## config.mk

```make
export PLATFORM = ihp-sg13g2
export DESIGN_NAME = shifter_arbiter_flat
export DESIGN_NICKNAME = d
export VERILOG_FILES = /design/src/rtl/shifter_arbiter_pkg.sv /design/src/rtl/shifter_arbiter_if.sv /design/src/rtl/shifter.sv /design/src/rtl/shifter_rr_arb2.sv /design/src/rtl/shifter_arbiter.sv /design/src/flat_wrapper.sv
export SDC_FILE = /design/constraint.sdc
export NUM_CORES = 1
export LEC_CHECK = 0
export ABC_AREA = 1
export BUFFER_PORTS_ARGS = -buffer_cell sg13g2_buf_4
export CAP_MARGIN = 20
export CORE_UTILIZATION = 25
export DETAILED_ROUTE_END_ITERATION = 12
export GPL_ROUTABILITY_DRIVEN = 0
export HOLD_SLACK_MARGIN = 0.15
export SETUP_SLACK_MARGIN = 0.3
export SYNTH_ARGS = -nofsm -noshare
export SYNTH_HDL_FRONTEND = slang
export SYNTH_SLANG_ARGS = --single-unit
```

## constraint.sdc

```tcl
create_clock -name clk -period 4.1 [get_ports clk]
set_input_delay 0.205 -clock clk [delete_from_list [all_inputs] [get_ports clk]]
set_output_delay 0.205 -clock clk [all_outputs]
set_load 0.01 [all_outputs]
```

## src/rtl/shifter_arbiter_pkg.sv

```systemverilog
// Shared constants, state encoding and operand record for the shift arbiter.
package shifter_arbiter_pkg;

    localparam int unsigned DATA_W = 32;
    localparam int unsigned SA_W   = 5;

    typedef enum logic {
        IDLE = 1'b0,
        HOLD = 1'b1
    } state_e;

    localparam logic REQ_ALU = 1'b0;
    localparam logic REQ_AUX = 1'b1;

    typedef struct packed {
        logic [DATA_W-1:0] data;
        logic [SA_W-1:0]   sa;
        logic              right;
        logic              arith;
        logic              id;
    } op_t;

endpackage

```

## src/rtl/shifter_arbiter_if.sv

```systemverilog
// Requester, response and counter signals between the execute stage and the arbiter.
interface shifter_arbiter_if
    import shifter_arbiter_pkg::*;
#(
    parameter int unsigned CNT_W = 16
) ();

    logic              req0_valid;
    logic              req0_ready;
    logic [DATA_W-1:0] req0_data;
    logic [SA_W-1:0]   req0_sa;
    logic              req0_right;
    logic              req0_arith;

    logic              req1_valid;
    logic              req1_ready;
    logic [DATA_W-1:0] req1_data;
    logic [SA_W-1:0]   req1_sa;
    logic              req1_right;
    logic              req1_arith;

    logic              rsp_valid;
    logic              rsp_ready;
    logic [DATA_W-1:0] rsp_data;
    logic              rsp_id;

    logic [CNT_W-1:0]  cnt0;
    logic [CNT_W-1:0]  cnt1;

    modport master (
        output req0_valid, req0_data, req0_sa, req0_right, req0_arith,
        output req1_valid, req1_data, req1_sa, req1_right, req1_arith,
        output rsp_ready,
        input  req0_ready, req1_ready, rsp_valid, rsp_data, rsp_id, cnt0, cnt1
    );

    modport slave (
        input  req0_valid, req0_data, req0_sa, req0_right, req0_arith,
        input  req1_valid, req1_data, req1_sa, req1_right, req1_arith,
        input  rsp_ready,
        output req0_ready, req1_ready, rsp_valid, rsp_data, rsp_id, cnt0, cnt1
    );

endinterface

```

## src/rtl/shifter.sv

```systemverilog
// Barrel shifter: logical left, logical right or sign-filling right.
module shifter
    import shifter_arbiter_pkg::*;
(
    input  logic [DATA_W-1:0] data,
    input  logic [SA_W-1:0]   sa,
    input  logic              right,
    input  logic              arith,
    output logic [DATA_W-1:0] result_c
);

    // Arith only matters for right shifts.
    always_comb begin
        result_c = data << sa;
        if (right) begin
            if (arith) begin
                result_c = DATA_W'($signed(data) >>> sa);
            end else begin
                result_c = data >> sa;
            end
        end
    end

endmodule

```

## src/rtl/shifter_rr_arb2.sv

```systemverilog
// Two-way round-robin grant with the last-grant history register.
module shifter_rr_arb2
    import shifter_arbiter_pkg::*;
(
    input  logic clk,
    input  logic rst_n,
    input  logic valid0,
    input  logic valid1,
    input  logic advance,
    output logic grant_c
);

    logic last_grant_q;
    logic last_grant_d;

    // A lone requester wins; on a tie the one not served last wins.
    always_comb begin
        grant_c      = REQ_ALU;
        last_grant_d = last_grant_q;
        if (valid0 && valid1) begin
            grant_c = ~last_grant_q;
        end else if (valid1) begin
            grant_c = REQ_AUX;
        end
        if (advance) begin
            last_grant_d = grant_c;
        end
    end

    // Reset to requester 1 so requester 0 takes the first tie.
    always_ff @(posedge clk or negedge rst_n) begin
        if (!rst_n) begin
            last_grant_q <= REQ_AUX;
        end else begin
            last_grant_q <= last_grant_d;
        end
    end

endmodule

```

## src/rtl/shifter_arbiter.sv

```systemverilog
// Shares one shifter between two requesters with a one-deep registered response.
module shifter_arbiter
    import shifter_arbiter_pkg::*;
#(
    parameter int unsigned CNT_W = 16
) (
    input  logic                clk,
    input  logic                rst_n,
    shifter_arbiter_if.slave    bus
);

    state_e           state_q, state_d;
    op_t              op_q, op_d;
    logic [CNT_W-1:0] cnt0_q, cnt0_d;
    logic [CNT_W-1:0] cnt1_q, cnt1_d;

    logic can_accept_c;
    logic grant_c;
    logic accept_c;

    shifter_rr_arb2 u_arb (
        .clk     (clk),
        .rst_n   (rst_n),
        .valid0  (bus.req0_valid),
        .valid1  (bus.req1_valid),
        .advance (accept_c),
        .grant_c (grant_c)
    );

    // Slot is free when empty or when the held result leaves this cycle.
    assign can_accept_c   = (state_q == IDLE) || bus.rsp_ready;
    assign accept_c       = can_accept_c && (grant_c ? bus.req1_valid : bus.req0_valid);
    assign bus.req0_ready = can_accept_c && (grant_c == REQ_ALU) && bus.req0_valid;
    assign bus.req1_ready = can_accept_c && (grant_c == REQ_AUX) && bus.req1_valid;

    // Next state, operand capture and grant counting.
    always_comb begin
        state_d = state_q;
        op_d    = op_q;
        cnt0_d  = cnt0_q;
        cnt1_d  = cnt1_q;
        if (accept_c) begin
            state_d = HOLD;
            if (grant_c == REQ_AUX) begin
                op_d   = '{data: bus.req1_data, sa: bus.req1_sa, right: bus.req1_right,
                           arith: bus.req1_arith, id: REQ_AUX};
                cnt1_d = cnt1_q + CNT_W'(1);
            end else begin
                op_d   = '{data: bus.req0_data, sa: bus.req0_sa, right: bus.req0_right,
                           arith: bus.req0_arith, id: REQ_ALU};
                cnt0_d = cnt0_q + CNT_W'(1);
            end
        end else if (state_q == HOLD && bus.rsp_ready) begin
            state_d = IDLE;
        end
    end

    // State, operand and counter registers.
    always_ff @(posedge clk or negedge rst_n) begin
        if (!rst_n) begin
            state_q <= IDLE;
            op_q    <= '0;
            cnt0_q  <= '0;
            cnt1_q  <= '0;
        end else begin
            state_q <= state_d;
            op_q    <= op_d;
            cnt0_q  <= cnt0_d;
            cnt1_q  <= cnt1_d;
        end
    end

    shifter u_shifter (
        .data     (op_q.data),
        .sa       (op_q.sa),
        .right    (op_q.right),
        .arith    (op_q.arith),
        .result_c (bus.rsp_data)
    );

    assign bus.rsp_valid = (state_q == HOLD);
    assign bus.rsp_id    = op_q.id;
    assign bus.cnt0      = cnt0_q;
    assign bus.cnt1      = cnt1_q;

endmodule

```

## src/flat_wrapper.sv

```systemverilog
// flat-port wrapper written by rule: the top's interface ports become plain ports
module shifter_arbiter_flat import shifter_arbiter_pkg::*;
#(
    parameter int unsigned CNT_W = 16
)
  (clk, rst_n, bus_req0_valid, bus_req0_data, bus_req0_sa, bus_req0_right, bus_req0_arith, bus_req1_valid, bus_req1_data, bus_req1_sa, bus_req1_right, bus_req1_arith, bus_rsp_ready, bus_req0_ready, bus_req1_ready, bus_rsp_valid, bus_rsp_data, bus_rsp_id, bus_cnt0, bus_cnt1);
  shifter_arbiter_if #(.CNT_W(CNT_W)) bus_i ();
  input  logic clk;
  input  logic rst_n;
  input wire logic [$bits(bus_i.req0_valid)-1:0] bus_req0_valid;
  input wire logic [$bits(bus_i.req0_data)-1:0] bus_req0_data;
  input wire logic [$bits(bus_i.req0_sa)-1:0] bus_req0_sa;
  input wire logic [$bits(bus_i.req0_right)-1:0] bus_req0_right;
  input wire logic [$bits(bus_i.req0_arith)-1:0] bus_req0_arith;
  input wire logic [$bits(bus_i.req1_valid)-1:0] bus_req1_valid;
  input wire logic [$bits(bus_i.req1_data)-1:0] bus_req1_data;
  input wire logic [$bits(bus_i.req1_sa)-1:0] bus_req1_sa;
  input wire logic [$bits(bus_i.req1_right)-1:0] bus_req1_right;
  input wire logic [$bits(bus_i.req1_arith)-1:0] bus_req1_arith;
  input wire logic [$bits(bus_i.rsp_ready)-1:0] bus_rsp_ready;
  output wire logic [$bits(bus_i.req0_ready)-1:0] bus_req0_ready;
  output wire logic [$bits(bus_i.req1_ready)-1:0] bus_req1_ready;
  output wire logic [$bits(bus_i.rsp_valid)-1:0] bus_rsp_valid;
  output wire logic [$bits(bus_i.rsp_data)-1:0] bus_rsp_data;
  output wire logic [$bits(bus_i.rsp_id)-1:0] bus_rsp_id;
  output wire logic [$bits(bus_i.cnt0)-1:0] bus_cnt0;
  output wire logic [$bits(bus_i.cnt1)-1:0] bus_cnt1;
  assign bus_i.req0_valid = bus_req0_valid;
  assign bus_i.req0_data = bus_req0_data;
  assign bus_i.req0_sa = bus_req0_sa;
  assign bus_i.req0_right = bus_req0_right;
  assign bus_i.req0_arith = bus_req0_arith;
  assign bus_i.req1_valid = bus_req1_valid;
  assign bus_i.req1_data = bus_req1_data;
  assign bus_i.req1_sa = bus_req1_sa;
  assign bus_i.req1_right = bus_req1_right;
  assign bus_i.req1_arith = bus_req1_arith;
  assign bus_i.rsp_ready = bus_rsp_ready;
  assign bus_req0_ready = bus_i.req0_ready;
  assign bus_req1_ready = bus_i.req1_ready;
  assign bus_rsp_valid = bus_i.rsp_valid;
  assign bus_rsp_data = bus_i.rsp_data;
  assign bus_rsp_id = bus_i.rsp_id;
  assign bus_cnt0 = bus_i.cnt0;
  assign bus_cnt1 = bus_i.cnt1;
  shifter_arbiter #(.CNT_W(CNT_W)) u_core (.clk(clk), .rst_n(rst_n), .bus(bus_i));
endmodule
```

==> flow_summary.ini, run 1 <==
[die]
die-height_um = 252
core_area_um2 = 46600
num_rows = 57
pin_count = 151
die_x_um = 252
die_area_um2 = 63500
nWellTaps = 0
initial_core_util = 0.252

[layout]
drive_above_1_share = 0.130
area_delta_synth_final_pct = 38.5
antennaDiodeCount = 0
fin_util = 0.349
nFillCells = 3144
fin_nets = 1420
seqCellArea_um2 = 3630
multiInputGateArea_um2 = 7050

[global_route]
grt_overflow = 0
grt_pass1_wl_um = 54100
grt_pass1_vias = 8238
grt_max_degree = 17
gr-usage-all-layers = 0.0737
antenna_found_initial = 0

[routing]
wl_metal4_um = 1100
wl_metal3_um = 18500
wl_per_cell_um = 26.6
drtIter0Drc = 416
metal2_length_um = 16100
first_pass_iters = 4
post_drt_via_cell_ratio = 5.94
drc_errors = 0
vias = 7965
finalWirelength_um = 35700
ant_nets = 0

[logic_synthesis]
yosys_warnings = 1
yosys.cell_types.count = 26
post-synth-top-area-cell = dfrbpq_1
synthDominantCellAreaShare = 0.308
ys_seq_elements = 74
synth_area_um2 = 11800
synthCells = 1055
synthTopCellsByArea = dfrbpq_1, nand2_1, o21ai_1, a21oi_1, nand3_1
synth_area_per_cell_um2 = 11.2
ys_seq_area_frac = 0.308
synth_nets = 1138

[setup_path]
startpoint = u_core.op_q[4]$_DFFE_PN0P_
reg2reg_from = u_core.u_arb.last_grant_q$_DFFE_PN1P_
worstSetupPathType = reg -> out
worst_r2r_endpoint = u_core.op_q[17]$_DFFE_PN0P_
cp_max_fo = 8
required_ns = 3.89
start_kind = flop
end_kind = output pin
reg2reg_setup_slack_ns = 1.93
r2r_cells = 11
worstPathArrival_ns = 2.25

[outcome]
violations = max-fanout violations
status = complete, but fails checks

[clock_tree]
cts.path.max_buffers = 2
postCtsSetupRepairBufs = 0
cts.clk_slew.worst_paths_ns = 0.03
clock-root-buffer = buf_8
htreeDepth = 4
cts_tree = built
ctsHoldBuffers = 83
insertion_delay_ns = 0.29
numCtsBuffers = 17
clkSinkCount = 74
ctsResizeCount = 0

[timing]
max_freq_ghz = 0.407
layout_worst_path_cycle_share = 0.600
relSlewSlack = 0.828
drv_fanout = 1
tightest_slew_ns = 0.431
grt_setup_unrepaired = no
finalHoldViolCount = 0
setup_slack_ns = 1.64
drv_slew = 0
setup_tns_ns = 0
setup_violations = 0
skew_ns = 0.00363
fin_crit_ns = 2.46

[hold_path]
hold_class = reg -> reg
hold-path-endpoint = u_core.bus.cnt1[15]$_DFFE_PN0P_
whs_path_depth = 1
hp-start = u_core.bus.cnt1[15]$_DFFE_PN0P_

[power]
powerDensity_nw_per_um2 = 214
cellLeakagePower_nw = 1990
vdd_drop_max_uv = 3870
power_mw = 3.49

[placement]
place_ws_ns = 1.95
dpl.hpwl_um = 29900
portBuffers = 150

[flow_run]
maxCapViolCount = 0
## where the power goes
part / switching (mW) / internal, mW
logic: 0.807 / 0.618
clock network: 0.247 / 0.587
registers: 0.0917 / 1.14
## flip-flops by register name, indices dropped and copies added (netlist names)
| name | flops |
|---|---|
| u_core.op_q | 39 |
| u_core.bus.cnt1 | 16 |
| u_core.bus.cnt0 | 16 |
| u_core.bus.rsp_id | 1 |
| u_core.u_arb.last_grant_q | 1 |
| u_core.bus.rsp_valid | 1 |
## layer usage
layer	GRT usage	vias up	share of wire
Metal1	-	4108	-
Metal2	0.158	3635	0.45
Metal5	0	-	0
Metal3	0.137	222	0.52
Metal4	0.000755	0	0.031
## Yosys cell counts
| cell type | number |
|---|---|
| nand3b_1 | 3 |
| nor3_1 | 12 |
| nand2_2 | 1 |
| a221oi_1 | 4 |
| a22oi_1 | 21 |
| inv_1 | 96 |
| nor2b_1 | 13 |
| nor3_2 | 3 |
| xor2_1 | 8 |
| and3_1 | 2 |
| dfrbpq_1 | 74 |
| nor2_2 | 2 |
| nand2_1 | 269 |
| buf_2 | 1 |
| nand2b_1 | 22 |
| mux2_1 | 9 |
| and2_1 | 11 |
| inv_2 | 1 |
| a21oi_1 | 104 |
| nor2_1 | 58 |
| xnor2_1 | 10 |
| nand3_1 | 66 |
| nand4_1 | 10 |
| o21ai_1 | 174 |
| buf_1 | 76 |
| a21o_1 | 5 |
## final cells by class
cell class	count	share of cell area
inverter	97	0.0325
multi-input combinational	807	0.433
timing repair buffer	340	0.264
clock buffer	17	0.0460
sequential	74	0.222
clock inverter	6	0.00200
## critical path, stage by stage, from the launching register on
cell and delay (ns):
dfrbpq_1 0.18, buf_1 0.15, buf_1 0.19, buf_1 0.18, buf_1 0.15, buf_1 0.18, buf_1 0.18, nand2_1 0.08
o21ai_1 0.08, o21ai_1 0.11, o21ai_1 0.11, a21oi_1 0.05, nor3_1 0.11, o21ai_1 0.09, buf_4 0.10
## how the worst max path moves through the flow
stage                                           end  slack (ns)
floorplan                          bus_rsp_data[28]        2.57
global placement    u_core.bus.cnt1[15]$_DFFE_PN0P_        2.01
detailed placement  u_core.bus.cnt1[15]$_DFFE_PN0P_        1.95
CTS                                bus_rsp_data[30]        1.66
global route                       bus_rsp_data[30]        1.43
finish                             bus_rsp_data[18]        1.64
## kinds of logic (layout without fill, tap and decap cells)
kind of cell	after synthesis	after routing	synth area share
buffers and inverters	174	460	0.0927
and+or+nand+nor	472	472	0.319
AOI/OAI and AO/OA	308	308	0.244
muxes	9	9	0.0139
xor gates and xnor gates	18	18	0.0222
DFF	74	74	0.308
## metrics by stage
stage               instances  hold slack (ns)  area [µm²]
floorplan                1055            0.278       11800
global placement         1235            0.279       14200
detailed placement       1235            0.279       14200
CTS                      1341            0.287       16300
global route             1341            0.317       16300
finish                   1341            0.284       16300
## placed cells by master, fill, tap and decap left out
cell | Yosys | routed
nand2_1 | 269 | 269
o21ai_1 | 174 | 174
buf_4 | 0 | 150
buf_1 | 76 | 107
a21oi_1 | 104 | 104
inv_1 | 96 | 102
dlygate4sd3_1 | 0 | 83
dfrbpq_1 | 74 | 74
nand3_1 | 66 | 66
nor2_1 | 58 | 58
nand2b_1 | 22 | 22
a22oi_1 | 21 | 21
buf_16 | 0 | 16
nor2b_1 | 13 | 13
nor3_1 | 12 | 12
and2_1 | 11 | 11
nand4_1 | 10 | 10
xnor2_1 | 10 | 10
mux2_1 | 9 | 9
xor2_1 | 8 | 8
a21o_1 | 5 | 5
a221oi_1 | 4 | 4
nand3b_1 | 3 | 3
nor3_2 | 3 | 3
and3_1 | 2 | 2
nor2_2 | 2 | 2
inv_2 | 1 | 1
nand2_2 | 1 | 1
buf_8 | 0 | 1
(Power assumes the default switching activity.)
==> inputs of run 2 (changes only) <==
clock period = 2.1 ns   (was 4.1 ns; I/O delays follow)
==> run 2 against run 1 <==
Effect of this change:
- the run still ends with max-fanout violations unresolved
- total power up 100%
- clock skew up 0.0070 ns
- core utilization rose by 2.4 points
- critical endpoint is now bus_rsp_data[0]
- highest routed layer is now Metal5
==> flow_summary.ini, run 2 (synthesized netlist as in run 1, its figures left out) <==
[setup_path]
slowest_delay_ns = 0.27
cp_max_fo = 8
required_ns = 2.00
reg2reg_from = u_core.bus.cnt0[0]$_DFFE_PN0P_
reg2reg_setup_slack_ns = 0.33
worstSetupPathType = reg -> out
worstPathArrival_ns = 1.77
start_kind = flop
critPathSlowestCell = dfrbpq_2
cp_common_cell = o21ai_1
startpoint = u_core.op_q[3]$_DFFE_PN0P_
end_kind = output pin
path_cells = buf_4 > nand2_1 > o21ai_1 > o21ai_1 > o21ai_1 > nand2_1 > and2_1 > o21ai_1 > buf_4

[die]
die_x_um = 252
pin_count = 151
die_area_um2 = 63500
die-height_um = 252
num_rows = 57
nWellTaps = 0
initial_core_util = 0.252
core_area_um2 = 46600

[layout]
largest_reg_flops = 39
final_area_um2 = 17400
layout_commonest_cell = nand2_1
final_cell_count_no_fill = 1407
area_delta_synth_final_pct = 47.9
nFillCells = 3016
regMostFlops = u_core.op_q
antennaDiodeCount = 0
fin_util = 0.373
drive_above_1_share = 0.203
mostFrequentLayoutCells = nand2_1, o21ai_1, buf_4, buf_1, inv_1
fin_nets = 1486

[timing]
layout_worst_path_cycle_share = 0.893
setup_tns_ns = 0
grt_setup_unrepaired = yes
max_freq_ghz = 0.533
skew_ns = 0.0106
drv_fanout = 1
relSlewSlack = 0.876
setup_violations = 0
fin_crit_ns = 1.88
tightest_slew_ns = 0.312
fin_hold_ws_ns = 0.221
setup_slack_ns = 0.224
finalHoldViolCount = 0
drv_slew = 0

[placement]
place_ws_ns = 0.203
dp_cells = 1249
dpl.hpwl_um = 29800
dpl_cell_area_um2 = 14300
portBuffers = 150

[clock_tree]
clock-root-buffer = buf_8
clkSinkCount = 74
cts.path.max_buffers = 2
cts.clk_slew.worst_paths_ns = 0.03
insertion_delay_ns = 0.30
cts_tree = built
numCtsBuffers = 17
htreeDepth = 4

[outcome]
status = complete, but fails checks
violations = max-fanout violations

[power]
clkPwrFrac = 0.230
power_mw = 7.12
powerDensity_nw_per_um2 = 409
vdd_drop_max_uv = 10800
intPower_mw = 4.75
power_frac_seq = 0.338
cellLeakagePower_nw = 1960
swShare = 0.332
comb_power_share = 0.431
power.switching_mw = 2.36

[routing]
finalWirelength_um = 36900
ant_nets = 0
vias = 8289
drtIter0Drc = 458
drc_errors = 0
post_drt_via_cell_ratio = 5.89
wl_per_cell_um = 26.2
first_pass_iters = 5

[global_route]
antenna_found_initial = 0
gr-usage-all-layers = 0.0752
grt_pass1_wl_um = 55600
grt_pass1_vias = 8557
grt_overflow = 0
grt_max_degree = 17

[flow_run]
maxCapViolCount = 0

[hold_path]
hold_class = in -> reg
hp-start = bus_req1_valid
-- run 2: cell count changes in the layout (fill, tap and decap cells not counted), moves of 8 or more --
| cell | change |
|---|---|
| nand2_2 | +26 |
| buf_2 | +24 |
| inv_1 | -9 |
| a21oi_2 | +25 |
| buf_1 | +25 |
| buf_8 | +11 |
| a21oi_1 | -25 |
| nand2_1 | -26 |
| inv_2 | +8 |
-- run 2: power by group through the flow --
stage	registers, mW	logic [mW]	clock network, mW
after global routing	2.44	3.33	1.72
after CTS	2.41	2.95	1.67
final	2.41	3.07	1.64
after detailed placement	2.41	2.58	0
after floorplan	2.36	1.46	0
after global placement	2.40	2.57	0
-- run 2: critical path: cells and delay by family, from the launching register on --
kind / cells / cell delay (ns)
AOI/OAI and AO/OA: 4 / 0.60
buffers and inverters: 2 / 0.31
DFF: 1 / 0.27
and+or+nand+nor: 3 / 0.28
-- run 2: layout make-up --
type,count,area [µm²],share of cell area
multi-input combinational,807,7320,0.421
sequential,74,3630,0.208
clock buffer,17,749,0.0431
clock inverter,6,32.7,0.00188
inverter,97,550,0.0316
timing repair buffer,406,5120,0.294
-- run 2: final timing paths --
kind | depth (start not counted) | end
setup / recovery | 9 | bus_rsp_data[0]
hold / removal | 5 | u_core.bus.cnt0[5]$_DFFE_PN0P_
setup reg to reg | 11 | u_core.bus.cnt0[15]$_DFFE_PN0P_
hold reg to reg | 1 | u_core.bus.cnt1[15]$_DFFE_PN0P_
max in group asynchronous | 5 | u_core.op_q[6]$_DFFE_PN0P_
min in group asynchronous | 2 | u_core.bus.cnt0[7]$_DFFE_PN0P_
-- run 2: repair_timing --
item,CTS,global route
hold endpoints to repair,46,0
pin swaps,53,37
setup buffers,34,18
resized for setup,89,33
endpoints found under the setup margin,35,59
hold buffers,83,0
-- run 2: routing by layer --
layer	global-route usage	wire [µm]	vias up
Metal4	0.000412	1300	5
Metal3	0.134	18200	260
Metal2	0.169	17300	3785
Metal5	0	41	-
Metal1	-	-	4239
==> inputs of run 3 (changes only) <==
GPL_ROUTABILITY_DRIVEN = default   (was 0)
clock period = 1.9 ns   (was 2.1 ns; I/O delays follow)
==> run 3 against run 2 <==
Effect of this change:
- the run still ends with max-fanout violations unresolved
- clock power rose by 11%
- via count rose by 0.93%
- register-to-register slack improved by 0.04 ns
- critical path depth rose by 5
- final area rose by 2.2%
- sequential share of layout area fell by 0.42 points
- global-route usage rose by 0.15 points
- total power rose by 12%
- routed wire length rose by 2.0%
- final cell count rose by 2.0%
- first-iteration DRC count rose by 5.7%
==> flow_summary.ini, run 3 (synthesized netlist as in run 1, its figures left out) <==
[layout]
mostFrequentLayoutCells = nand2_1, o21ai_1, buf_4, buf_1, inv_1
drive_above_1_share = 0.224
antennaDiodeCount = 0
layout_commonest_cell = nand2_1
fin_nets = 1514
regMostFlops = u_core.op_q
largest_reg_flops = 39
area_delta_synth_final_pct = 51.1

[global_route]
antenna_found_initial = 0
grt_max_degree = 17
grtUsagemetal3 = 0.137
grt_util_metal2 = 0.171
grt_pass1_vias = 8595
grtUsagemetal4 = 0.000824
grt_overflow = 0
grt_pass1_wl_um = 56300
gr-usage-all-layers = 0.0767
top_usage_layer = Metal2

[routing]
first_pass_iters = 5
wl_metal3_um = 18500
wl_metal4_um = 1200
finalWirelength_um = 37600
drc_errors = 0
wl_per_cell_um = 26.2
drtIter0Drc = 484
vias = 8366
ant_nets = 0
metal2_length_um = 17900
post_drt_via_cell_ratio = 5.83

[timing]
relSlewSlack = 0.855
drv_fanout = 1
layout_worst_path_cycle_share = 0.975
fin_hold_ws_ns = 0.197
setup_tns_ns = 0
fin_crit_ns = 1.85
drv_slew = 0
max_freq_ghz = 0.540
skew_ns = 0.00816
setup_violations = 0
finalHoldViolCount = 0
grt_setup_unrepaired = yes
tightest_slew_ns = 0.365
setup_slack_ns = 0.0468

[die]
pin_count = 151
core_area_um2 = 46600
die-height_um = 252
nWellTaps = 0
num_rows = 57
die_x_um = 252
die_area_um2 = 63500
initial_core_util = 0.252

[outcome]
status = complete, but fails checks
violations = max-fanout violations

[setup_path]
cp_common_cell = o21ai_1
path_cells = buf_2 > inv_4 > buf_8 > buf_2 > a21oi_2 > nand2_1 > and2_2 > nand2_1 > o21ai_1 > o21ai_1 > buf_1 > o21ai_1 > a21o_1 > buf_4
start_kind = flop
critPathSlowestCell = dfrbpq_2
path_buf_inv = 6
worstSetupPathType = reg -> out
end_kind = output pin
cp_max_fo = 8
startpoint = u_core.op_q[3]$_DFFE_PN0P_
reg2reg_from = u_core.bus.rsp_valid$_DFFE_PN0P_
required_ns = 1.80
reg2reg_setup_slack_ns = 0.37
slowest_delay_ns = 0.19
worstPathArrival_ns = 1.76
path_delay_family = compound AO/OA/AOI/OAI gates

[power]
intPower_mw = 5.32
comb_power_share = 0.437
swShare = 0.333
vdd_drop_max_uv = 10400
power_mw = 7.98
power_frac_seq = 0.335
powerDensity_nw_per_um2 = 449
cellLeakagePower_nw = 1930
clkPwrFrac = 0.228
power.switching_mw = 2.66

[placement]
dpl.hpwl_um = 30200
gp_congestion = 0.554
place_ws_ns = 0.132
portBuffers = 150

[clock_tree]
cts.path.max_buffers = 2
insertion_delay_ns = 0.30
clock-root-buffer = buf_8
clkSinkCount = 74
htreeDepth = 4
numCtsBuffers = 17
cts.clk_slew.worst_paths_ns = 0.03
cts_tree = built

[hold_path]
hold_class = in -> reg
hp-start = bus_req0_valid

[flow_run]
maxCapViolCount = 0
-- run 3: cell types whose count changed in the layout (fill, tap and decap cells not counted), sizes merged --
cell	previous run	this run
buf	340	367
dlygate4sd3	83	84
-- run 3: final timing paths --
kind,endpoint,cells after the start
setup / recovery,bus_rsp_data[4],14
hold / removal,u_core.u_arb.last_grant_q$_DFFE_PN1P_,4
setup reg to reg,u_core.bus.cnt0[15]$_DFFE_PN0P_,11
hold reg to reg,u_core.bus.cnt1[15]$_DFFE_PN0P_,1
max in group asynchronous,u_core.op_q[26]$_DFFE_PN0P_,5
min in group asynchronous,u_core.bus.cnt1[5]$_DFFE_PN0P_,2
-- run 3: what timing repair did --
item,CTS,global route
endpoints found under the hold margin,43,0
pin swaps,67,68
setup buffers,33,30
endpoints found under the setup margin,40,56
hold buffers,84,0
gates resized for setup,101,62
-- run 3: worst register-to-register path, stage by stage (launching register included) --
cell	delay, ns
dfrbpq_2	0.19
inv_2	0.04
nor2_2	0.05
nor2_2	0.15
nand2_2	0.09
nor3_2	0.13
nand4_1	0.17
nor3_2	0.18
nand3_1	0.17
nor3_1	0.13
nor2b_1	0.06
nor2_1	0.05
-- run 3: area by class of cell --
type	count	area, µm²
inverter	97	555
clock buffer	17	749
timing repair buffer	434	5390
sequential	74	3630
clock inverter	6	32.7
fill	3057	28900
multi-input combinational	807	7410
-- run 3: metal layers --
metal,vias to the layer above,part of all wire
Metal2,3840,0.48
Metal5,-,0.00013
Metal1,4307,-
Metal3,217,0.49
Metal4,2,0.032
-- run 3: power by group through the flow --
stage,combinational (mW),sequential [mW],clock [mW]
2_1_floorplan,1.61,2.61,0
3_3_place_gp,2.85,2.67,0
3_5_place_dp,2.86,2.67,0
4_1_cts,3.28,2.67,1.84
5_1_grt,3.79,2.71,1.91
6_report,3.49,2.67,1.82
-- run 3: per-stage QoR --
stage / area, µm² / instances / utilization
2_1_floorplan: 11800 / 1055 / -
3_3_place_gp: 14400 / 1264 / 0.308
3_5_place_dp: 14400 / 1265 / 0.309
4_1_cts: 17300 / 1405 / 0.371
5_1_grt: 17800 / 1435 / 0.381
6_report: 17800 / 1435 / 0.381
